## src/rtl/noc_ingress_scheduler.sv

```systemverilog
// noc_ingress_scheduler
//  Buffers the five group-router ingress streams (NI/GPU + four spine ports)
//  in per-requester FIFOs and arbitrates them onto one router ingress channel
//  with a credit-gated round-robin arbiter that bounds burst length.
// Ports
//  ACLK, ARESETn       clock, asynchronous active-low reset
//  arb_enable          1 = grants allowed, 0 = hold (FIFOs still fill)
//  in_data/in_dest     packed per-requester flits, requester i at slice i
//  in_valid            per-requester flit strobe (no backpressure)
//  out_data/out_dest   granted flit, registered
//  out_src/out_valid   granted requester index, one-cycle strobe
//  credit_return       downstream freed one slot
//  credits_avail       current credit count
//  grant_onehot        requester granted this cycle (combinational)
//  fifo_full/empty     per-requester FIFO status
//  overflow            sticky per-requester drop flag, overflow_clr clears
//  credit_err          sticky: credit returned at full count
module noc_ingress_scheduler #(
    parameter int unsigned N          = 5,
    parameter int unsigned DWIDTH     = 16,
    parameter int unsigned DEST_W     = 6,
    parameter int unsigned FIFO_DEPTH = 4,
    parameter int unsigned CREDITS    = 4,
    parameter int unsigned MAX_BURST  = 2
) (
    input  logic                           ACLK,
    input  logic                           ARESETn,
    input  logic                           arb_enable,
    input  logic [N*DWIDTH-1:0]            in_data,
    input  logic [N*DEST_W-1:0]            in_dest,
    input  logic [N-1:0]                   in_valid,
    output logic [DWIDTH-1:0]              out_data,
    output logic [DEST_W-1:0]              out_dest,
    output logic [2:0]                     out_src,
    output logic                           out_valid,
    input  logic                           credit_return,
    output logic [$clog2(CREDITS+1)-1:0]   credits_avail,
    output logic [N-1:0]                   grant_onehot,
    output logic [N-1:0]                   fifo_full,
    output logic [N-1:0]                   fifo_empty,
    output logic [N-1:0]                   overflow,
    input  logic                           overflow_clr,
    output logic                           credit_err
);

    localparam int unsigned ENT_W = DEST_W + DWIDTH;
    localparam int unsigned PTR_W = $clog2(FIFO_DEPTH);
    localparam int unsigned CNT_W = $clog2(FIFO_DEPTH + 1);
    localparam int unsigned IDX_W = $clog2(N);
    localparam int unsigned CRD_W = $clog2(CREDITS + 1);
    localparam int unsigned BST_W = $clog2(MAX_BURST + 1);

    // FIFO storage and pointers
    logic [ENT_W-1:0] mem_q    [N][FIFO_DEPTH];
    logic [ENT_W-1:0] mem_d    [N][FIFO_DEPTH];
    logic [PTR_W-1:0] wr_ptr_q [N];
    logic [PTR_W-1:0] wr_ptr_d [N];
    logic [PTR_W-1:0] rd_ptr_q [N];
    logic [PTR_W-1:0] rd_ptr_d [N];
    logic [CNT_W-1:0] cnt_q    [N];
    logic [CNT_W-1:0] cnt_d    [N];

    // Arbiter / output state
    logic [IDX_W-1:0]  rr_ptr_q,    rr_ptr_d;
    logic [IDX_W-1:0]  last_src_q,  last_src_d;
    logic [BST_W-1:0]  burst_cnt_q, burst_cnt_d;
    logic [CRD_W-1:0]  credits_q,   credits_d;
    logic              credit_err_q, credit_err_d;
    logic [N-1:0]      overflow_q,  overflow_d;
    logic              out_valid_q, out_valid_d;
    logic [DWIDTH-1:0] out_data_q,  out_data_d;
    logic [DEST_W-1:0] out_dest_q,  out_dest_d;
    logic [2:0]        out_src_q,   out_src_d;

    logic [N-1:0]      full_c, empty_c, elig_c, grant_c, push_c, drop_c;
    logic              gnt_valid_c;
    logic [IDX_W-1:0]  gnt_src_c;
    logic [ENT_W-1:0]  head_c;

    // FIFO status decode
    always_comb begin
        full_c  = '0;
        empty_c = '0;
        for (int i = 0; i < int'(N); i++) begin
            full_c[i]  = (cnt_q[i] == CNT_W'(FIFO_DEPTH));
            empty_c[i] = (cnt_q[i] == '0);
        end
    end

    assign elig_c = ~empty_c & {N{arb_enable && (credits_q != '0)}};

    // Round-robin search from rr_ptr; last_src keeps priority while its burst lasts.
    // rr_ptr always sits just past last_src, so an exhausted last_src is searched last.
    always_comb begin
        logic [IDX_W-1:0] idx;
        gnt_valid_c = 1'b0;
        gnt_src_c   = '0;
        idx         = '0;
        if (elig_c[last_src_q] && (burst_cnt_q < BST_W'(MAX_BURST))) begin
            gnt_valid_c = 1'b1;
            gnt_src_c   = last_src_q;
        end else begin
            for (int k = 0; k < int'(N); k++) begin
                idx = IDX_W'((int'(rr_ptr_q) + k) % int'(N));
                if (!gnt_valid_c && elig_c[idx]) begin
                    gnt_valid_c = 1'b1;
                    gnt_src_c   = idx;
                end
            end
        end
    end

    always_comb begin
        grant_c = '0;
        if (gnt_valid_c) begin
            grant_c[gnt_src_c] = 1'b1;
        end
    end

    // A full FIFO still accepts a write when it is popped in the same cycle
    assign push_c = in_valid & (~full_c | grant_c);
    assign drop_c = in_valid & full_c & ~grant_c;
    assign head_c = mem_q[gnt_src_c][rd_ptr_q[gnt_src_c]];

    // FIFO next state and sticky overflow (set wins over clear)
    always_comb begin
        mem_d      = mem_q;
        wr_ptr_d   = wr_ptr_q;
        rd_ptr_d   = rd_ptr_q;
        cnt_d      = cnt_q;
        overflow_d = (overflow_clr ? '0 : overflow_q) | drop_c;
        for (int i = 0; i < int'(N); i++) begin
            if (push_c[i]) begin
                mem_d[i][wr_ptr_q[i]] = {in_dest[i*DEST_W +: DEST_W], in_data[i*DWIDTH +: DWIDTH]};
                wr_ptr_d[i]           = wr_ptr_q[i] + PTR_W'(1);
            end
            if (grant_c[i]) begin
                rd_ptr_d[i] = rd_ptr_q[i] + PTR_W'(1);
            end
            case ({push_c[i], grant_c[i]})
                2'b10:   cnt_d[i] = cnt_q[i] + CNT_W'(1);
                2'b01:   cnt_d[i] = cnt_q[i] - CNT_W'(1);
                default: cnt_d[i] = cnt_q[i];
            endcase
        end
    end

    // Output register, arbiter state and credit accounting
    always_comb begin
        out_valid_d  = 1'b0;
        out_data_d   = out_data_q;
        out_dest_d   = out_dest_q;
        out_src_d    = out_src_q;
        rr_ptr_d     = rr_ptr_q;
        last_src_d   = last_src_q;
        burst_cnt_d  = '0;
        credits_d    = credits_q;
        credit_err_d = credit_err_q | (credit_return && (credits_q == CRD_W'(CREDITS)));

        if (gnt_valid_c) begin
            out_valid_d = 1'b1;
            out_data_d  = head_c[DWIDTH-1:0];
            out_dest_d  = head_c[ENT_W-1:DWIDTH];
            out_src_d   = 3'(gnt_src_c);
            rr_ptr_d    = (gnt_src_c == IDX_W'(N - 1)) ? '0 : gnt_src_c + IDX_W'(1);
            last_src_d  = gnt_src_c;
            if (gnt_src_c == last_src_q) begin
                burst_cnt_d = (burst_cnt_q == BST_W'(MAX_BURST)) ? burst_cnt_q
                                                                 : burst_cnt_q + BST_W'(1);
            end else begin
                burst_cnt_d = BST_W'(1);
            end
        end

        case ({gnt_valid_c, credit_return})
            2'b10: credits_d = credits_q - CRD_W'(1);
            2'b01: if (credits_q != CRD_W'(CREDITS)) credits_d = credits_q + CRD_W'(1);
            default: credits_d = credits_q;
        endcase
    end

    always_ff @(posedge ACLK or negedge ARESETn) begin
        if (!ARESETn) begin
            for (int i = 0; i < int'(N); i++) begin
                for (int j = 0; j < int'(FIFO_DEPTH); j++) begin
                    mem_q[i][j] <= '0;
                end
                wr_ptr_q[i] <= '0;
                rd_ptr_q[i] <= '0;
                cnt_q[i]    <= '0;
            end
            rr_ptr_q     <= '0;
            last_src_q   <= '0;
            burst_cnt_q  <= '0;
            credits_q    <= CRD_W'(CREDITS);
            credit_err_q <= 1'b0;
            overflow_q   <= '0;
            out_valid_q  <= 1'b0;
            out_data_q   <= '0;
            out_dest_q   <= '0;
            out_src_q    <= '0;
        end else begin
            mem_q        <= mem_d;
            wr_ptr_q     <= wr_ptr_d;
            rd_ptr_q     <= rd_ptr_d;
            cnt_q        <= cnt_d;
            rr_ptr_q     <= rr_ptr_d;
            last_src_q   <= last_src_d;
            burst_cnt_q  <= burst_cnt_d;
            credits_q    <= credits_d;
            credit_err_q <= credit_err_d;
            overflow_q   <= overflow_d;
            out_valid_q  <= out_valid_d;
            out_data_q   <= out_data_d;
            out_dest_q   <= out_dest_d;
            out_src_q    <= out_src_d;
        end
    end

    assign out_valid     = out_valid_q;
    assign out_data      = out_data_q;
    assign out_dest      = out_dest_q;
    assign out_src       = out_src_q;
    assign credits_avail = credits_q;
    assign credit_err    = credit_err_q;
    assign overflow      = overflow_q;
    assign grant_onehot  = grant_c;
    assign fifo_full     = full_c;
    assign fifo_empty    = empty_c;

endmodule

```

## config.mk

```make
export PLATFORM = ihp-sg13g2
export DESIGN_NAME = noc_ingress_scheduler
export DESIGN_NICKNAME = d
export VERILOG_FILES = /design/src/rtl/noc_ingress_scheduler.sv
export SDC_FILE = /design/constraint.sdc
export NUM_CORES = 1
export LEC_CHECK = 0
export BUFFER_PORTS_ARGS = -buffer_cell sg13g2_buf_4
export CORE_MARGIN = 20
export CORE_UTILIZATION = 45
export CTS_BUF_LIST = sg13g2_buf_8 sg13g2_buf_16
export DETAILED_ROUTE_END_ITERATION = 16
export GPL_TIMING_DRIVEN = 0
export PLACE_DENSITY_LB_ADDON = 0.1
export SYNTH_ARGS = -nofsm -noshare
export SYNTH_HDL_FRONTEND = slang
export SYNTH_SLANG_ARGS = --single-unit
```

## constraint.sdc

```tcl
create_clock -name ACLK -period 2.55 [get_ports ACLK]
set_input_delay 0.51 -clock ACLK [delete_from_list [all_inputs] [get_ports ACLK]]
set_output_delay 0.51 -clock ACLK [all_outputs]
set_load 0.02 [all_outputs]
```

## ihp-sg13g2_excerpts/config.mk

```make
# Excerpt of ihp-sg13g2/config.mk
# A value set with ?= is a default, which the design's own settings replace.
export DONT_USE_CELLS += \
sg13g2_lgcp_1 \
sg13g2_sighold \
sg13g2_slgcp_1 \
sg13g2_dfrbp_2
export IO_PLACER_V ?= Metal2
export IO_PLACER_H ?= Metal3
export MIN_ROUTING_LAYER    ?= Metal2
export MAX_ROUTING_LAYER    ?= Metal5
```

## ihp-sg13g2_excerpts/tech.lef

```lef
# Excerpt of ihp-sg13g2/lef/sg13g2_tech.lef
LAYER Metal2
  TYPE ROUTING ;
  DIRECTION VERTICAL ;
  PITCH 0.48 ;
  WIDTH 0.20 ;
END Metal2
LAYER Metal3
  TYPE ROUTING ;
  DIRECTION HORIZONTAL ;
  PITCH 0.42 ;
  WIDTH 0.20 ;
END Metal3
LAYER Metal4
  TYPE ROUTING ;
  DIRECTION VERTICAL ;
  PITCH 0.48 ;
  WIDTH 0.20 ;
END Metal4
LAYER Metal5
  TYPE ROUTING ;
  DIRECTION HORIZONTAL ;
  PITCH 0.42 ;
  WIDTH 0.20 ;
END Metal5
# Excerpt of ihp-sg13g2/lef/sg13g2_stdcell.lef
SITE CoreSite
  CLASS CORE ;
  SIZE 0.48 BY 3.78 ;
END CoreSite
```

## ihp-sg13g2_excerpts/setRC.tcl

```tcl
# Excerpt of ihp-sg13g2/setRC.tcl
# Resistance in kohm and capacitance in pF, per um of wire. Final timing uses extracted values instead.
set_layer_rc -layer Metal2 -resistance 2.53519E-03 -capacitance 1.69121E-04
set_layer_rc -layer Metal3 -resistance 1.54329E-03 -capacitance 1.82832E-04
set_layer_rc -layer Metal4 -resistance 6.31424E-04 -capacitance 1.66454E-04
set_layer_rc -layer Metal5 -resistance 6.84051E-04 -capacitance 8.57431E-05
set_wire_rc -signal -resistance 2.07259E-03 -capacitance 1.73072E-04
set_wire_rc -clock -resistance 2.48603E-03 -capacitance 1.44812E-04
```

## ihp-sg13g2_excerpts/cells.lib

```liberty
/* Parts of the Liberty data used for synthesis and timing (excerpt, values as in the source).
   Cells: for some kinds of gate, the type with the most instances after synthesis of run 1. It also
   covers part of the worst setup path after synthesis of run 1. Delay tables are given for some
   arcs of that path, cut to the rows and columns near its slews and loads. Of an arc's conditions,
   only those that set its delay on the path are kept. Everything else is left out. */
/* ihp-sg13g2/lib/sg13g2_stdcell_typ_1p20V_25C.lib */
library (sg13g2_stdcell_typ_1p20V_25C) {
  delay_model : table_lookup;
  capacitive_load_unit (1,pf);
  leakage_power_unit : "1pW";
  time_unit : "1ns";
  voltage_unit : "1V";
  nom_temperature : 25;
  nom_voltage : 1.2;
  operating_conditions (sg13g2_stdcell_typ_1p20V_25C) {
    process : 1;
    temperature : 25;
    voltage : 1.2;
  }
  lu_table_template (TIMING_DELAY_7x7ds1) {
    variable_1 : input_net_transition;
    variable_2 : total_output_net_capacitance;
  }
  cell (sg13g2_a21oi_1) {
    area : 9.072;
    cell_leakage_power : 114.477;
    pin (Y) {
      direction : "output";
      function : "!((A1*A2)+B1)";
      max_capacitance : 0.3;
    }
    pin (A1) {
      direction : "input";
      capacitance : 0.00301392;
    }
    pin (A2) {
      direction : "input";
      capacitance : 0.00304949;
    }
    pin (B1) {
      direction : "input";
      capacitance : 0.00287829;
    }
  }
  cell (sg13g2_a221oi_1) {
    area : 14.5152;
    pin (Y) {
      direction : "output";
      function : "!((A1*A2)+(B1*B2)+C1)";
      max_capacitance : 0.3;
      timing () {
        related_pin : "B1";
        timing_sense : negative_unate;
        timing_type : combinational;
        when : "(A1 * !A2 * B2 * !C1)";
        cell_rise (TIMING_DELAY_7x7ds1) {
          index_1 ("0.0186, 0.0966");
          index_2 ("0.001, 0.0234");
          values ( \
            "0.0954356, 0.296232", \
            "0.122105, 0.32595" \
          );
        }
      }
    }
    pin (A1) {
      direction : "input";
      capacitance : 0.00296655;
    }
    pin (A2) {
      direction : "input";
      capacitance : 0.00300247;
    }
    pin (B1) {
      direction : "input";
      capacitance : 0.00292453;
    }
    pin (B2) {
      direction : "input";
      capacitance : 0.00302059;
    }
    pin (C1) {
      direction : "input";
      capacitance : 0.0028559;
    }
  }
  cell (sg13g2_buf_2) {
    area : 9.072;
    pin (X) {
      direction : "output";
      function : "A";
      max_capacitance : 0.6;
      timing () {
        related_pin : "A";
        timing_sense : positive_unate;
        timing_type : combinational;
        cell_fall (TIMING_DELAY_7x7ds1) {
          index_1 ("0.0186, 0.0966");
          index_2 ("0.001, 0.0468");
          values ( \
            "0.0610477, 0.122568", \
            "0.0973287, 0.160149" \
          );
        }
      }
    }
    pin (A) {
      direction : "input";
      capacitance : 0.00261926;
    }
  }
  cell (sg13g2_dfrbpq_1) {
    area : 48.9888;
    cell_leakage_power : 510.516;
    pin (Q) {
      direction : "output";
      function : "IQ";
      max_capacitance : 0.3;
    }
    pin (CLK) {
      direction : "input";
      capacitance : 0.00276968;
    }
    pin (D) {
      direction : "input";
      capacitance : 0.00141962;
    }
    pin (RESET_B) {
      direction : "input";
      capacitance : 0.00508666;
    }
    ff (IQ,IQN) {
      clear : "RESET_B'";
      clocked_on : "CLK";
      next_state : "D";
    }
  }
  cell (sg13g2_inv_1) {
    area : 5.4432;
    pin (Y) {
      direction : "output";
      function : "!(A)";
      max_capacitance : 0.3;
      timing () {
        related_pin : "A";
        timing_sense : negative_unate;
        timing_type : combinational;
        cell_fall (TIMING_DELAY_7x7ds1) {
          index_1 ("0.0186, 0.0966");
          index_2 ("0.001, 0.0234");
          values ( \
            "0.0198838, 0.0721482", \
            "0.0396842, 0.11785" \
          );
        }
      }
    }
    pin (A) {
      direction : "input";
      capacitance : 0.00286745;
    }
  }
  cell (sg13g2_mux2_1) {
    area : 18.144;
    cell_leakage_power : 246.339;
    pin (X) {
      direction : "output";
      function : "(!S*A0)+(S*A1)";
      max_capacitance : 0.3;
      timing () {
        related_pin : "S";
        timing_sense : negative_unate;
        timing_type : combinational;
        when : "(A0 * !A1)";
        cell_rise (TIMING_DELAY_7x7ds1) {
          index_1 ("0.0186, 0.0966");
          index_2 ("0.001, 0.0234");
          values ( \
            "0.115562, 0.184804", \
            "0.148863, 0.218209" \
          );
        }
      }
    }
    pin (A0) {
      direction : "input";
      capacitance : 0.00278055;
    }
    pin (A1) {
      direction : "input";
      capacitance : 0.00288461;
    }
    pin (S) {
      direction : "input";
      capacitance : 0.00505031;
    }
  }
  cell (sg13g2_nand2_1) {
    area : 7.2576;
    cell_leakage_power : 81.2456;
    pin (Y) {
      direction : "output";
      function : "!(A*B)";
      max_capacitance : 0.3;
    }
    pin (A) {
      direction : "input";
      capacitance : 0.00288593;
    }
    pin (B) {
      direction : "input";
      capacitance : 0.00297812;
    }
  }
  cell (sg13g2_nand3_1) {
    area : 9.072;
    pin (Y) {
      direction : "output";
      function : "!(A*B*C)";
      max_capacitance : 0.3;
      timing () {
        related_pin : "C";
        timing_sense : negative_unate;
        timing_type : combinational;
        cell_fall (TIMING_DELAY_7x7ds1) {
          index_1 ("0.0186, 0.0966, 0.174");
          index_2 ("0.001, 0.0234, 0.039");
          values ( \
            "0.0571511, 0.192513, 0.285443", \
            "0.0828929, 0.223763, 0.317191", \
            "0.099889, 0.250183, 0.344842" \
          );
        }
      }
    }
    pin (A) {
      direction : "input";
      capacitance : 0.00287977;
    }
    pin (B) {
      direction : "input";
      capacitance : 0.00300949;
    }
    pin (C) {
      direction : "input";
      capacitance : 0.00297917;
    }
  }
  cell (sg13g2_nor3_2) {
    area : 16.3296;
    pin (Y) {
      direction : "output";
      function : "!(A+B+C)";
      max_capacitance : 0.6;
      timing () {
        related_pin : "C";
        timing_sense : negative_unate;
        timing_type : combinational;
        cell_rise (TIMING_DELAY_7x7ds1) {
          index_1 ("0.0966, 0.174, 0.3294");
          index_2 ("0.001, 0.0468, 0.078");
          values ( \
            "0.0695274, 0.282839, 0.420789", \
            "0.0837911, 0.313448, 0.451341", \
            "0.103388, 0.372808, 0.514885" \
          );
        }
      }
    }
    pin (A) {
      direction : "input";
      capacitance : 0.00575969;
    }
    pin (B) {
      direction : "input";
      capacitance : 0.0057518;
    }
    pin (C) {
      direction : "input";
      capacitance : 0.00557185;
    }
  }
  cell (sg13g2_o21ai_1) {
    area : 9.072;
    pin (Y) {
      direction : "output";
      function : "!((A1+A2)*B1)";
      max_capacitance : 0.3;
      timing () {
        related_pin : "A1";
        timing_sense : negative_unate;
        timing_type : combinational;
        cell_fall (TIMING_DELAY_7x7ds1) {
          index_1 ("0.0186, 0.0966, 0.174");
          index_2 ("0.001, 0.0234");
          values ( \
            "0.0463427, 0.141384", \
            "0.0732122, 0.176555", \
            "0.089886, 0.206298" \
          );
        }
      }
    }
    pin (A1) {
      direction : "input";
      capacitance : 0.00337155;
    }
    pin (A2) {
      direction : "input";
      capacitance : 0.0033406;
    }
    pin (B1) {
      direction : "input";
      capacitance : 0.00320963;
    }
  }
}
```

---- After elaboration in Yosys (flattened, before gate mapping) ----
Cells that the tools add are included.
storage, ports and cells
  output and inout bits ................... 50
  logic and storage cells ................. 237
  bits of input ports ..................... 120
  register bits after elaboration ......... 515
operators by class
  div/mod/pow operators ................... 5
  magnitude comparators ................... 21
  equal/unequal tests ..................... 24
  bitwise gates (word level) .............. 17
  reduce and logical (&&, ||, !) cells .... 30
  muxes and demuxes ....................... 68
  add/subtract/negate cells ............... 28
operators by type and width
  cell                                                                          number
  88-bit bitwise mux                                                            5
  88-bit binary-select mux with 3-bit select                                    1
  22-bit demux with 2-bit select                                                5
  88-bit two-way mux                                                            2
  22-bit two-way mux                                                            7
  32-bit by 4-bit remainder unit with 32-bit output, second input constant      4
  22-bit binary-select mux with 2-bit select                                    1
  3-bit case mux with 2 select lines                                            6
  4-bit by 4-bit remainder unit with 32-bit output, second input constant       1
  3-bit by 4-bit less-than comparator with 1-bit output, second input constant  7
  3-bit two-way mux                                                             8
  2-bit by 1-bit adder with 2-bit output, second input constant                 11
  3-bit by 1-bit adder with 3-bit output, second input constant                 7
  3-bit == test, second input constant                                          7
  5-bit bitwise AND                                                             4
  1-bit binary-select mux with 3-bit select                                     6
  3-bit >= comparator, second input constant                                    6
  1-bit two-way mux                                                             18
  2-bit NOT with 3-bit output                                                   6
  3-bit by 1-bit subtractor with 3-bit output, second input constant            6
  3-bit zero test                                                               5
  3-bit by 1-bit less-than comparator with 1-bit output, second input constant  5
  5-bit NOT                                                                     3
  2-bit == test, second input constant                                          7
  other kinds (22)                                                              55

---- Longest topological paths before layout ----
Gate-level depths: netlist of run 1.
  word-level depth ........................ 32
  mapped depth ............................ 24
  mapped depth without buffers ............ 16

---- Worst setup path after synthesis of run 1 ----
Ideal clock, no wire load.
  path type ............................... input to register
  start ................................... input port arb_enable
  end ..................................... register mem_q[375] (netlist name)
  data arrival time ....................... 2500 ps
  setup slack ............................. -72 ps
  data required time ...................... 2428 ps
  library setup time ...................... 122 ps
  stages .................................. 20
  buffers on the path ..................... 7
  cell sequence ........................... inv_1 a21o_2 buf_4 o21ai_1 a221oi_1 buf_2 mux2_1 a21oi_1 or3_1 buf_4 a221oi_1 buf_4 nand3_1 buf_8 inv_8 o21ai_1 nor3_2 buf_8 buf_16 mux2_1
between the ends
  cells in the longest elaborated chain, start to end .. 29
  elaborated cells between the ends (all ways) .. 47
  those cells by class .................... 2 x order compare; 31 x mux; 3 x bitwise; 11 x reduce/logical
ends and longest elaborated chain
  element                                                                                                                                        RTL line  source
  from (decl)                                                                                                                                    28        input logic arb_enable,
  1-bit logical AND *                                                                                                                            90        assign elig_c = ~empty_c & {N{arb_enable && (credits_q != '0)}};
  5-bit bitwise AND *                                                                                                                            90
  1-bit binary-select mux with 3-bit select                                                                                                      105       if (!gnt_valid_c && elig_c[idx]) begin
  1-bit two-way mux (implied by the code)                                                                                                        105
  1-bit two-way mux                                                                                                                              105
  1-bit two-way mux                                                                                                                              99        if (elig_c[last_src_q] && (burst_cnt_q < BST_W'(MAX_BURST))) begin
  1-bit zero test                                                                                                                                105
  1-bit logical AND                                                                                                                              105
  [14 not listed]                                                                                                                                --
  3-bit by 4-bit less-than comparator with 1-bit output (implied by the code) or 3-bit by 1-bit >= comparator with 1-bit output (tied branches)  116       grant_c[gnt_src_c] = 1'b1;
  1-bit logical AND (implied by the code)                                                                                                        116
  1-bit two-way mux (implied by the code)                                                                                                        116
  1-bit demux with 3-bit select                                                                                                                  116
  5-bit two-way mux *                                                                                                                            115       if (gnt_valid_c) begin
  named net grant_onehot[0]                                                                                                                      38        output logic [N-1:0] grant_onehot,
  5-bit bitwise OR *                                                                                                                             121       assign push_c = in_valid & (~full_c | grant_c);
  5-bit bitwise AND *                                                                                                                            121
  to (signal assigned)                                                                                                                           203       mem_q <= mem_d;
  to (decl)                                                                                                                                      54        logic [ENT_W-1:0] mem_q [N][FIFO_DEPTH];
The timed path passes the listed nets; every way through them passes the cells marked *. The select of a mux whose other input is x is not followed.
A chain may end at the register's enable or synchronous reset.

---- Final worst setup path of run 1 ----
  start ................................... register rr_ptr_q[2]
  end ..................................... register mem_q[276] (netlist name)
between the ends
  cells in the longest elaborated chain, start to end .. 28
  elaborated cells between the ends (all ways) .. 51
  those cells by class .................... 4 x add/sub; 5 x div; 2 x order compare; 29 x mux; 2 x bitwise; 9 x reduce/logical
ends and longest elaborated chain
  element                                                                                     RTL line  source
  from (decl)                                                                                 64        logic [IDX_W-1:0] rr_ptr_q, rr_ptr_d;
  from (signal assigned)                                                                      207       rr_ptr_q <= rr_ptr_d;
  branches (longest 25 deep; another with 32-bit by 4-bit remainder unit with 32-bit output)  --
  5-bit two-way mux *                                                                         115
  5-bit bitwise OR *                                                                          121
  5-bit bitwise AND *                                                                         121
Mark *: on every way between the ends. The select of a mux whose other input is x is not followed.

---- The excerpt's cells in the synthesized netlist of run 1 ----
cells by type
  cell type         number  area (um^2)
  dfrbpq_1          515     25229.2
  mux2_1            481     8727.3
  nand2_1           174     1262.8
  nand3_1           100     907.2
  a21oi_1           62      562.5
  buf_2             53      480.8
  o21ai_1           43      390.1
  inv_1             34      185.1
  a221oi_1          32      464.5
  nor3_2            6       98.0
  other types (30)  595     8257.7
  total             2095    46565.1

---- Slew, load and delay along the worst setup path after synthesis of run 1 ----
Ideal clock, no wire load.
launch
  path type ............................... input to register
  input arrival ........................... 0.5100 ns
arc by arc
  cell type  timing arc  edges         input transition (ns)  fanout  load capacitance (pF)  arc delay (ns)
  inv_1      A -> Y      rise -> fall  0.0000                 3       0.0110                 0.0357
  a21o_2     B1 -> X     fall -> fall  0.0358                 2       0.0068                 0.1331
  buf_4      A -> X      fall -> fall  0.0365                 10      0.0287                 0.0903
  o21ai_1    A1 -> Y     fall -> rise  0.0370                 1       0.0029                 0.0872
  a221oi_1   C1 -> Y     rise -> fall  0.0681                 1       0.0026                 0.0457
  buf_2      A -> X      fall -> fall  0.0674                 5       0.0160                 0.1042
  mux2_1     S -> X      fall -> rise  0.0388                 1       0.0030                 0.1303
  a21oi_1    A1 -> Y     rise -> fall  0.0326                 1       0.0026                 0.0516
  or3_1      A -> X      fall -> fall  0.0386                 1       0.0036                 0.1484
  buf_4      A -> X      fall -> fall  0.0360                 7       0.0199                 0.0839
  a221oi_1   B1 -> Y     fall -> rise  0.0307                 1       0.0039                 0.1252
  buf_4      A -> X      rise -> rise  0.1211                 8       0.0228                 0.1401
  nand3_1    C -> Y      rise -> fall  0.0438                 1       0.0084                 0.1109
  buf_8      A -> X      fall -> fall  0.0966                 9       0.0485                 0.1172
  inv_8      A -> Y      fall -> rise  0.0358                 4       0.0317                 0.0316
  o21ai_1    A1 -> Y     rise -> fall  0.0267                 3       0.0159                 0.1128
  nor3_2     C -> Y      fall -> rise  0.1120                 1       0.0087                 0.1088
  buf_8      A -> X      rise -> rise  0.1035                 4       0.0449                 0.1133
  buf_16     A -> X      rise -> rise  0.0390                 10      0.0510                 0.0758
  mux2_1     S -> X      rise -> fall  0.0275                 1       0.0014                 0.1437
at the end point
  data arrival time ....................... 2.4999 ns
  data required time ...................... 2.4284 ns
  setup slack ............................. -0.0716 ns

==> results by group, run 1 <==
Die
  – Die Footprint: 0.131 mm2
  – Die height: 362 um
  – N_taps: 0
  – Die Wd: 362 um
  – I/O pins: 170
  – Row Count: 84
  – Initial core utilization: 0.457
  – Core area: 0.102 mm2

Worst setup path
  – Arr. time, crit path: 3.41 ns
  – Critical-path cell list: buf_16 > buf_16 > nor2b_2 > buf_2 > buf_1 > and2_2 > a221oi_1 > a21o_1 > buf_8 > nand3_1 > nor4_2 > or3_1 > nand2_2 > buf_2 > nand2_2 > inv_8 > o21ai_1 > buf_4 > buf_8 > nor3_2 > buf_8 > buf_16 > buf_16 > mux2_1
  – Crit Path Class: register to register
  – Crit-path max cell delay: 0.46 ns
  – CP startpoint kind: register
  – Worst-path fanout max: 8
  – Worst R2R Path Depth: 24
  – R2R Setup Slk: -0.64 ns
  – Critical-path top delay cell: o21ai_1
  – Critical Path RT: 2.76 ns
  – Critical R2R Launch: rr_ptr_q[2]
  – Crit. End Element: register
  – Most frequent CP cell: buf_16
  – Critical Path Start: rr_ptr_q[2]

Drt
  – WL per Instance: 49.9 um
  – Drt pass-1 iters: 6
  – ANT nets after route: 0
  – Residual DRC: 0
  – Drt initial violations: 1284
  – Final WL: 139 mm
  – Vias: 19800
  – Drt via density: 7.10

Placed design
  – Post-Place Cells: 2471
  – HPWL Detailed: 108 mm
  – IO Port Bufs: 164
  – Placed inst area: 0.0506 mm2
  – Routability cong.: 0.517

Timing
  – Period minus WS final: 3.19 ns
  – Final setup violation count: 482
  – Max-fanout violation count: 1
  – Slew @ Worst Pin: 0.590 ns
  – Worst rel slew slack: 0.765
  – Clk_skew: 0.0285 ns
  – Fin. Hold Viols: 0
  – Peak Freq: 313 MHz
  – Max-slew violations: 0
  – Tcrit/Tclk final: 1.25
  – RSZ-0062 raised after global routing: yes
  – Post-route setup slack: -0.644 ns

Finish
  – Utilization after layout: 0.622
  – Area growth syn-to-layout: 36.2%
  – Commonest non-fill, non-tap cell in the layout: dfrbpq_1
  – Antenna cells: 0
  – Filler cell count: 4553
  – Commonest cells after routing, fill and taps aside: dfrbpq_1 (509), mux2_1 (481), buf_1 (254)
  – Post-route cell area: 0.0634 mm2
  – Nets: 2895
  – Final Non-Filler Cells: 2789
  – Share of post-route cells with drive strength above 1: 0.268

GRT
  – Pin count of the biggest net entering global routing: 17
  – GRT Total Usage: 0.133
  – First-pass GRT wire length: 187 mm
  – Vias in the first global route: 20200
  – Antenna violations before repair: 0
  – Total grt overflow: 0

Run status
  – Status: complete, but fails checks
  – Failing checks: fanout limit, setup timing

Logic synthesis
  – Number of library cell types mapped by synthesis: 40
  – Sequential fraction of the synthesis area: 0.542
  – Area share of the leading cell type in the synthesized netlist: 0.542
  – YS warnings: 1
  – Dominant cells by area after synthesis: dfrbpq_1 (54%), mux2_1 (19%), mux4_1 (3.6%), nand2_1 (2.7%), buf_8 (2.1%)
  – #FFs+latches synth: 515
  – Avg Cell Area, Syn: 22.2 um2
  – Synthesized area: 0.0466 mm2
  – Mapped Nets: 2215
  – Mapped Cells: 2095
  – Largest area contributor in the netlist: dfrbpq_1

Flow run
  – # Max-Cap Violations: 0

Min path
  – Hold_sp: rd_ptr_q[5]
  – Min-Delay Path Depth: 1
  – Worst hold path type: register to register

Clocking
  – Clock slew at reported path FFs: 0.02 ns
  – CTS H-tree lvls: 4
  – Num CTS Buffers: 82
  – CTS tree: done
  – Clock Tree Buf Depth: 3
  – Clock Tree Root: buf_16
  – Clock Latency Late Sink: 0.35 ns
  – Sink Count: 515
-- Yosys cell counts --
cell type  instances
a221oi_1          32
or2_1              6
nand2b_1          47
a22oi_1           39
o21ai_1           43
buf_16             5
inv_1             34
a21oi_1           62
and4_1             3
buf_1             48
inv_2              7
or4_1              1
nor2_2             4
buf_8             41
nand3_1          100
nand2_2            5
nor3_2             6
buf_2             53
nor2b_1           14
a21o_1            10
and2_1            24
xor2_1             5
nor4_1            24
and3_1             3
mux2_1           481
nand3b_1          41
nand2_1          174
nor2b_2            1
buf_4             59
inv_4              2
a21o_2             2
inv_8              2
nor2_1            57
or3_1              9
nor3_1            37
xnor2_1           35
nand4_1           15
dfrbpq_1         515
mux4_1            44
a21oi_2            5
-- sequential cells by signal (all words and copies together) (netlist names), 5 cells and up --
register	cells
cnt_q	15
mem_q	440
out_data	16
out_dest	6
overflow	5
rd_ptr_q	10
wr_ptr_q	10
-- routing by layer --
metal | share of wire | up-vias | wire [um] | track usage
Metal3 | 0.48 | 738 | 67000 | 0.236
Metal5 | 0.0097 | - | 1350 | 0.00363
Metal1 | - | 9295 | - | -
Metal2 | 0.45 | 9715 | 63000 | 0.288
Metal4 | 0.055 | 44 | 7700 | 0.0106
-- per-stage QoR --
step           worst slack (ns)  setup TNS [ns]  hold slack, ns
3_3_place_gp              -1.75         -959.00           0.272
2_1_floorplan           -0.0404           -1.73           0.260
3_5_place_dp              -1.88         -678.94           0.276
5_1_grt                  -0.832         -268.52           0.265
4_1_cts                  -0.647         -189.80           0.286
6_report                 -0.644         -196.47           0.287
-- critical path: cells and delay by family (launching register included) --
kind            cells  cell delay, ns
buf+inv            12            1.12
compound gates      3            0.80
flops               1            0.20
mux                 1            0.13
simple gates        8            0.81
-- cell type report --
cell class	instances	area (um2)	area share
Clock buffer	98	4450	0.0701
Inverter	45	339	0.00535
Sequential cell	515	25200	0.398
Buffer	179	3880	0.0611
Timing Repair Buffer	623	11000	0.174
Multi-Input combinational cell	1329	18500	0.292
-- path summary, 6_finish.rpt --
| check | endpoint |
|---|---|
| worst min register to register | rd_ptr_q[5] |
| worst min-delay path | rd_ptr_q[5] |
| max in group asynchronous | mem_q[362] |
| worst max-delay path | mem_q[276] |
| worst max register to register | mem_q[276] |
| min in group asynchronous | mem_q[328] |
-- cell families after synthesis --
kind of cell,Yosys count,share of synthesized area
xor+xnor,40,0.0125
mux,525,0.223
flops,515,0.542
compound gates,193,0.0444
buf+inv,251,0.0681
simple gates,571,0.110
-- what timing repair did --
action / CTS / global route
pin swaps: 54 / 76
setup buffers: 116 / 146
gates resized for setup: 408 / 338
hold buffers: 0 / 0
endpoints found under the setup margin: 519 / 509
Power of run 1 is not shown: default switching activity piles up to over one toggle a cycle in this logic, so the estimate is an artifact.
==> run 2: changes to the inputs <==
- CELL_PAD_IN_SITES_DETAIL_PLACEMENT: default -> 2
- CELL_PAD_IN_SITES_GLOBAL_PLACEMENT: default -> 2
- CORE_UTILIZATION: 45 -> 40
==> results by group, run 2 (synthesis gave the netlist of run 1 again) <==
Run status
  – Status: complete, but fails checks (unchanged)
  – Failing checks: fanout limit, setup timing (unchanged)

Drt
  – Vias: 19600 (was 19800)
  – Final WL: 152 mm (was 139 mm)
  – Drt via density: 7.16 (was 7.10)
  – ANT nets after route: 0 (unchanged)
  – WL per Instance: 55.5 um (was 49.9 um)
  – Drt pass-1 iters: 5 (was 6)
  – Residual DRC: 0 (unchanged)
  – Drt initial violations: 1136 (was 1284)

Die
  – Row Count: 89 (was 84)
  – Die Footprint: 0.145 mm2 (was 0.131 mm2)
  – Core area: 0.115 mm2 (was 0.102 mm2)
  – Die height: 381 um (was 362 um)
  – Initial core utilization: 0.406 (was 0.457)
  – I/O pins: 170 (unchanged)
  – Die Wd: 381 um (was 362 um)
  – N_taps: 0 (unchanged)

Finish
  – Max FFs per register: 440 (unchanged)
  – Share of post-route cells with drive strength above 1: 0.252 (was 0.268)
  – Reg with most FFs: mem_q (unchanged)
  – Area growth syn-to-layout: 30.6% (was 36.2%)
  – Commonest cells after routing, fill and taps aside: dfrbpq_1 (512), mux2_1 (480), buf_1 (250) (was dfrbpq_1 (509), mux2_1 (481), buf_1 (254))
  – Area taken by multi-input logic gates: 0.0185 mm2 (about the same)
  – Commonest non-fill, non-tap cell in the layout: dfrbpq_1 (unchanged)
  – Post-route cell area: 0.0608 mm2 (was 0.0634 mm2)
  – Final Non-Filler Cells: 2738 (was 2789)
  – Filler cell count: 6263 (was 4553)
  – Nets: 2842 (was 2895)
  – Register Area: 0.0252 mm2 (about the same)

Worst setup path
  – Arr. time, crit path: 3.58 ns (was 3.41 ns)
  – Critical Path RT: 2.76 ns (about the same)
  – Worst path depth: 25 (was 24)
  – Crit. End Element: register (unchanged)
  – Worst R2R Path Depth: 25 (was 24)
  – CP startpoint kind: register (unchanged)
  – CP Buf/Inv Count: 13 (was 12)
  – Crit Path Class: register to register (unchanged)
  – Critical-path top delay cell: o21ai_1 (unchanged)
  – Worst-path fanout max: 8 (unchanged)
  – Crit-path max cell delay: 0.50 ns (was 0.46 ns)
  – Most frequent CP cell: buf_16 (unchanged)
  – Cell family with most CP delay: buffers and inverters (unchanged)

Timing
  – Post-route setup slack: -0.818 ns (was -0.644 ns)
  – Final setup violation count: 507 (was 482)
  – Clk_skew: 0.00670 ns (was 0.0285 ns)
  – Worst hold margin: 0.284 ns (was 0.287 ns)
  – Slew @ Worst Pin: 0.643 ns (was 0.590 ns)
  – Max-slew violations: 0 (unchanged)
  – RSZ-0062 raised after global routing: yes (unchanged)
  – Fin. Hold Viols: 0 (unchanged)
  – Tcrit/Tclk final: 1.32 (was 1.25)
  – Worst rel slew slack: 0.744 (was 0.765)
  – Peak Freq: 297 MHz (was 313 MHz)
  – Period minus WS final: 3.37 ns (was 3.19 ns)
  – Max-fanout violation count: 1 (unchanged)

Clocking
  – Clock slew at reported path FFs: 0.03 ns (was 0.02 ns)
  – Clock Tree Root: buf_16 (unchanged)
  – Clock Tree Buf Depth: 3 (unchanged)
  – CTS H-tree lvls: 4 (unchanged)
  – CTS tree: done (unchanged)
  – Clock Latency Late Sink: 0.34 ns (was 0.35 ns)
  – Num CTS Buffers: 82 (unchanged)
  – CTS hold repair buffers: 0 (unchanged)
  – Sink Count: 515 (unchanged)

Placed design
  – IO Port Bufs: 164 (unchanged)
  – HPWL Detailed: 117 mm (was 108 mm)
  – Routability cong.: 0.493 (was 0.517)
  – Post-Place Cells: 2475 (was 2471)
  – Placed inst area: 0.0506 mm2 (about the same)

Flow run
  – # Max-Cap Violations: 0 (unchanged)

GRT
  – Total grt overflow: 0 (unchanged)
  – Antenna violations before repair: 1 (was 0)
  – Vias in the first global route: 21000 (was 20200)
  – GRT Total Usage: 0.131 (was 0.133)
  – Pin count of the biggest net entering global routing: 17 (unchanged)
  – First-pass GRT wire length: 202 mm (was 187 mm)

Min path
  – Worst hold path type: register to register (unchanged)
  – Min-Delay Path Depth: 1 (unchanged)
## run 2: cell count changes in the layout (fill, tap and decap cells not counted), sizes merged
cell,previous run,this run
antennanp,0,2
buf,900,847
## run 2: cell type report
class | instances | area share
diodes | 2 | 0.000179
plain buffers | 185 | 0.0551
clock buffers | 98 | 0.0731
inverters | 45 | 0.00600
multi-input cells | 1329 | 0.304
flip-flops and latches | 515 | 0.415
repair buffers | 564 | 0.147
## run 2: routing by layer
| layer | vias up | share of wire | wire, um | global-route usage |
|---|---|---|---|---|
| Metal1 | 9196 | - | - | - |
| Metal2 | 10000 | 0.51 | 78000 | 0.311 |
| Metal3 | 404 | 0.45 | 68800 | 0.218 |
| Metal4 | 6 | 0.033 | 4990 | 0.00510 |
| Metal5 | - | 0.00067 | 102 | 0 |
## run 2: timing repair
action	4_1_cts	5_1_grt
pin swaps	34	51
setup endpoints to repair	519	511
resized for setup	322	247
hold endpoints to repair	0	0
setup buffers	84	103
## run 2: path summary, 6_finish.rpt
kind                                  start    endpoint  slack (ns)
worst max-delay path            rr_ptr_q[0]  mem_q[313]       -0.82
worst min register to register   credit_err  credit_err        0.28
max in group asynchronous           ARESETn   mem_q[47]        0.57
worst max register to register  rr_ptr_q[0]  mem_q[313]       -0.82
min in group asynchronous           ARESETn   mem_q[95]        1.02
worst min-delay path             credit_err  credit_err        0.28
## run 2: through the flow
stage	setup TNS (ns)	setup slack, ns	utilization
finish	-296.35	-0.818	0.530
detailed placement	-784.73	-2.11	0.441
CTS	-274.17	-0.861	0.505
global route	-395.96	-1.04	0.530
floorplan	-1.73	-0.0404	-
global placement	-1038.95	-1.79	0.428
## run 2: worst register-to-register path, delay by kind of cell (launching register included)
kind	cells	stage delay (ns)
buffers and inverters	13	1.24
muxes	1	0.15
AOI/OAI and AO/OA	4	0.83
and+or+nand+nor	7	0.80
DFF	1	0.22
Power of run 2 is left out for the same reason.
==> run 3: changes to the inputs <==
- RECOVER_POWER: default -> 100
==> results by group, run 3 (synthesis gave the netlist of run 1 again) <==
Worst setup path
  – Capturing point of the worst reg2reg path: mem_q[313] (unchanged)
  – CP startpoint kind: register (unchanged)
  – Crit-path max cell delay: 0.48 ns (was 0.50 ns)
  – Critical Path RT: 2.76 ns (about the same)
  – Most frequent CP cell: buf_16 (unchanged)
  – R2R Setup Slk: -0.80 ns (was -0.82 ns)
  – Arr. time, crit path: 3.56 ns (was 3.58 ns)
  – CP Buf/Inv Count: 13 (unchanged)
  – Critical-path top delay cell: o21ai_1 (unchanged)
  – Critical Path Start: rr_ptr_q[0] (unchanged)
  – Crit. End Element: register (unchanged)
  – Worst-path fanout max: 8 (unchanged)
  – Cell family with most CP delay: buffers and inverters (unchanged)
  – Worst R2R Path Depth: 25 (unchanged)
  – Critical R2R Launch: rr_ptr_q[0] (unchanged)
  – Crit Path Class: register to register (unchanged)

Placed design
  – HPWL Detailed: 117 mm (unchanged)
  – Routability cong.: 0.493 (unchanged)
  – IO Port Bufs: 164 (unchanged)
  – Post-Place Cells: 2475 (unchanged)

Finish
  – Filler cell count: 6286 (was 6263)
  – Area growth syn-to-layout: 30.0% (was 30.6%)
  – Commonest non-fill, non-tap cell in the layout: dfrbpq_1 (unchanged)
  – Final Non-Filler Cells: 2736 (was 2738)
  – Commonest cells after routing, fill and taps aside: dfrbpq_1 (512), mux2_1 (480), buf_1 (290) (was dfrbpq_1 (512), mux2_1 (480), buf_1 (250))
  – Max FFs per register: 440 (unchanged)
  – Area taken by multi-input logic gates: 0.0185 mm2 (about the same)
  – Nets: 2842 (unchanged)
  – Share of post-route cells with drive strength above 1: 0.237 (was 0.252)
  – Reg with most FFs: mem_q (unchanged)
  – Register Area: 0.0252 mm2 (unchanged)
  – Antenna cells: 0 (was 2)

Timing
  – Peak Freq: 298 MHz (was 297 MHz)
  – Post-route setup slack: -0.804 ns (was -0.818 ns)
  – Max-fanout violation count: 1 (unchanged)
  – RSZ-0062 raised after global routing: yes (unchanged)
  – Tcrit/Tclk final: 1.32 (about the same)
  – Period minus WS final: 3.35 ns (was 3.37 ns)
  – Fin. Hold Viols: 0 (unchanged)
  – Fin Setup TNS: -298.11 ns (was -296.35 ns)
  – Clk_skew: 0.00677 ns (was 0.00670 ns)
  – Worst rel slew slack: 0.755 (was 0.744)
  – Final setup violation count: 508 (was 507)
  – Slew @ Worst Pin: 0.613 ns (was 0.643 ns)
  – Max-slew violations: 0 (unchanged)

GRT
  – Vias in the first global route: 21000 (unchanged)
  – First-pass GRT wire length: 202 mm (unchanged)
  – Total grt overflow: 0 (unchanged)
  – Pin count of the biggest net entering global routing: 17 (unchanged)
  – GRT Total Usage: 0.131 (unchanged)
  – Antenna violations before repair: 1 (unchanged)

Flow run
  – # Max-Cap Violations: 0 (unchanged)

Clocking
  – CTS hold repair buffers: 0 (unchanged)
  – Clock Tree Buf Depth: 3 (unchanged)
  – CTS H-tree lvls: 4 (unchanged)
  – Sink Count: 515 (unchanged)
  – Clock Latency Late Sink: 0.34 ns (about the same)
  – Clock slew at reported path FFs: 0.03 ns (about the same)
  – Clock Tree Root: buf_16 (unchanged)
  – Num CTS Buffers: 82 (unchanged)
  – CTS tree: done (unchanged)

Drt
  – Top layer in use: Metal5 (unchanged)
  – WL per Instance: 55.5 um (about the same)
  – Metal3 routed WL: 68.8 mm (about the same)
  – Metal4 wire len: 4.92 mm (was 4.99 mm)
  – Final WL: 152 mm (about the same)
  – Vias: 19600 (about the same)
  – Drt pass-1 iters: 5 (unchanged)
  – Residual DRC: 0 (unchanged)
  – ANT nets after route: 0 (unchanged)
  – Drt initial violations: 1238 (was 1136)
  – Drt via density: 7.18 (was 7.16)
  – Wl on Metal2: 78.1 mm (was 78.0 mm)

Die
  – Initial core utilization: 0.406 (unchanged)
  – Die Footprint: 0.145 mm2 (unchanged)
  – N_taps: 0 (unchanged)
  – Row Count: 89 (unchanged)
  – I/O pins: 170 (unchanged)
  – Core area: 0.115 mm2 (unchanged)
  – Die Wd: 381 um (unchanged)
  – Die height: 381 um (unchanged)

Min path
  – Min-Delay Endpoint: credit_err (unchanged)
  – Min-Delay Path Depth: 1 (unchanged)
  – Worst hold path type: register to register (unchanged)
  – Hold_sp: credit_err (unchanged)

Run status
  – Failing checks: fanout limit, setup timing (unchanged)
  – Status: complete, but fails checks (unchanged)
[run 3: cell count changes in the layout (fill, tap and decap cells not counted)]
cell	previous run	this run
antennanp	2	0
buf_1	250	290
buf_2	66	65
buf_4	230	190
dlygate4sd2_1	0	1
nand2_1	165	166
nand2_2	14	13
[run 3: worst max path at each step]
stage / cells after the start / slack [ns] / to
3_3_place_gp: 1 / -1.79 / cnt_q[9]
5_1_grt: 21 / -1.04 / grant_onehot[0]
4_1_cts: 20 / -0.86 / grant_onehot[0]
6_report: 25 / -0.80 / mem_q[313]
2_1_floorplan: 20 / -0.04 / mem_q[375]
3_5_place_dp: 28 / -2.11 / mem_q[249]
[run 3: through the flow]
stage	utilization	area (um2)	hold slack (ns)	setup slack, ns
after floorplan	-	46600	0.260	-0.0404
after detailed placement	0.441	50600	0.276	-2.11
after global placement	0.428	49000	0.272	-1.79
after global routing	0.528	60500	0.296	-1.04
final	0.528	60500	0.279	-0.804
after CTS	0.505	57900	0.286	-0.861
[run 3: final cells by class]
cell class              count  share of cell area
multi-input cells        1329               0.305
flip-flops and latches    515               0.417
clock buffers              98              0.0735
inverters                  45             0.00603
repair buffers            564               0.143
plain buffers             185              0.0554
[run 3: routing by layer]
| layer | vias to the layer above | GRT usage |
|---|---|---|
| Metal5 | - | 0 |
| Metal4 | 4 | 0.00510 |
| Metal3 | 424 | 0.218 |
| Metal2 | 10000 | 0.311 |
| Metal1 | 9193 | - |
[run 3: worst reg2reg max path, stage by stage (launching register included)]
cell      delay [ns]
dfrbpq_2        0.22
buf_16          0.09
buf_16          0.07
nor2b_2         0.04
buf_8           0.08
buf_16          0.08
a22oi_1         0.14
o21ai_1         0.12
buf_1           0.09
buf_1           0.06
o21ai_1         0.08
nand3_1         0.19
nor4_2          0.14
or3_1           0.17
buf_1           0.09
buf_2           0.08
buf_8           0.07
nand2_2         0.06
nand2_2         0.11
inv_8           0.04
o21ai_1         0.48
buf_4           0.29
nor3_2          0.09
buf_8           0.11
buf_16          0.08
mux2_1          0.15
[run 3: repair_timing]
item | CTS | global route
setup endpoints to repair | 519 | 511
gates resized for setup | 322 | 247
pin swaps | 34 | 51
setup buffers | 84 | 103
Power of run 3 is left out for the same reason.
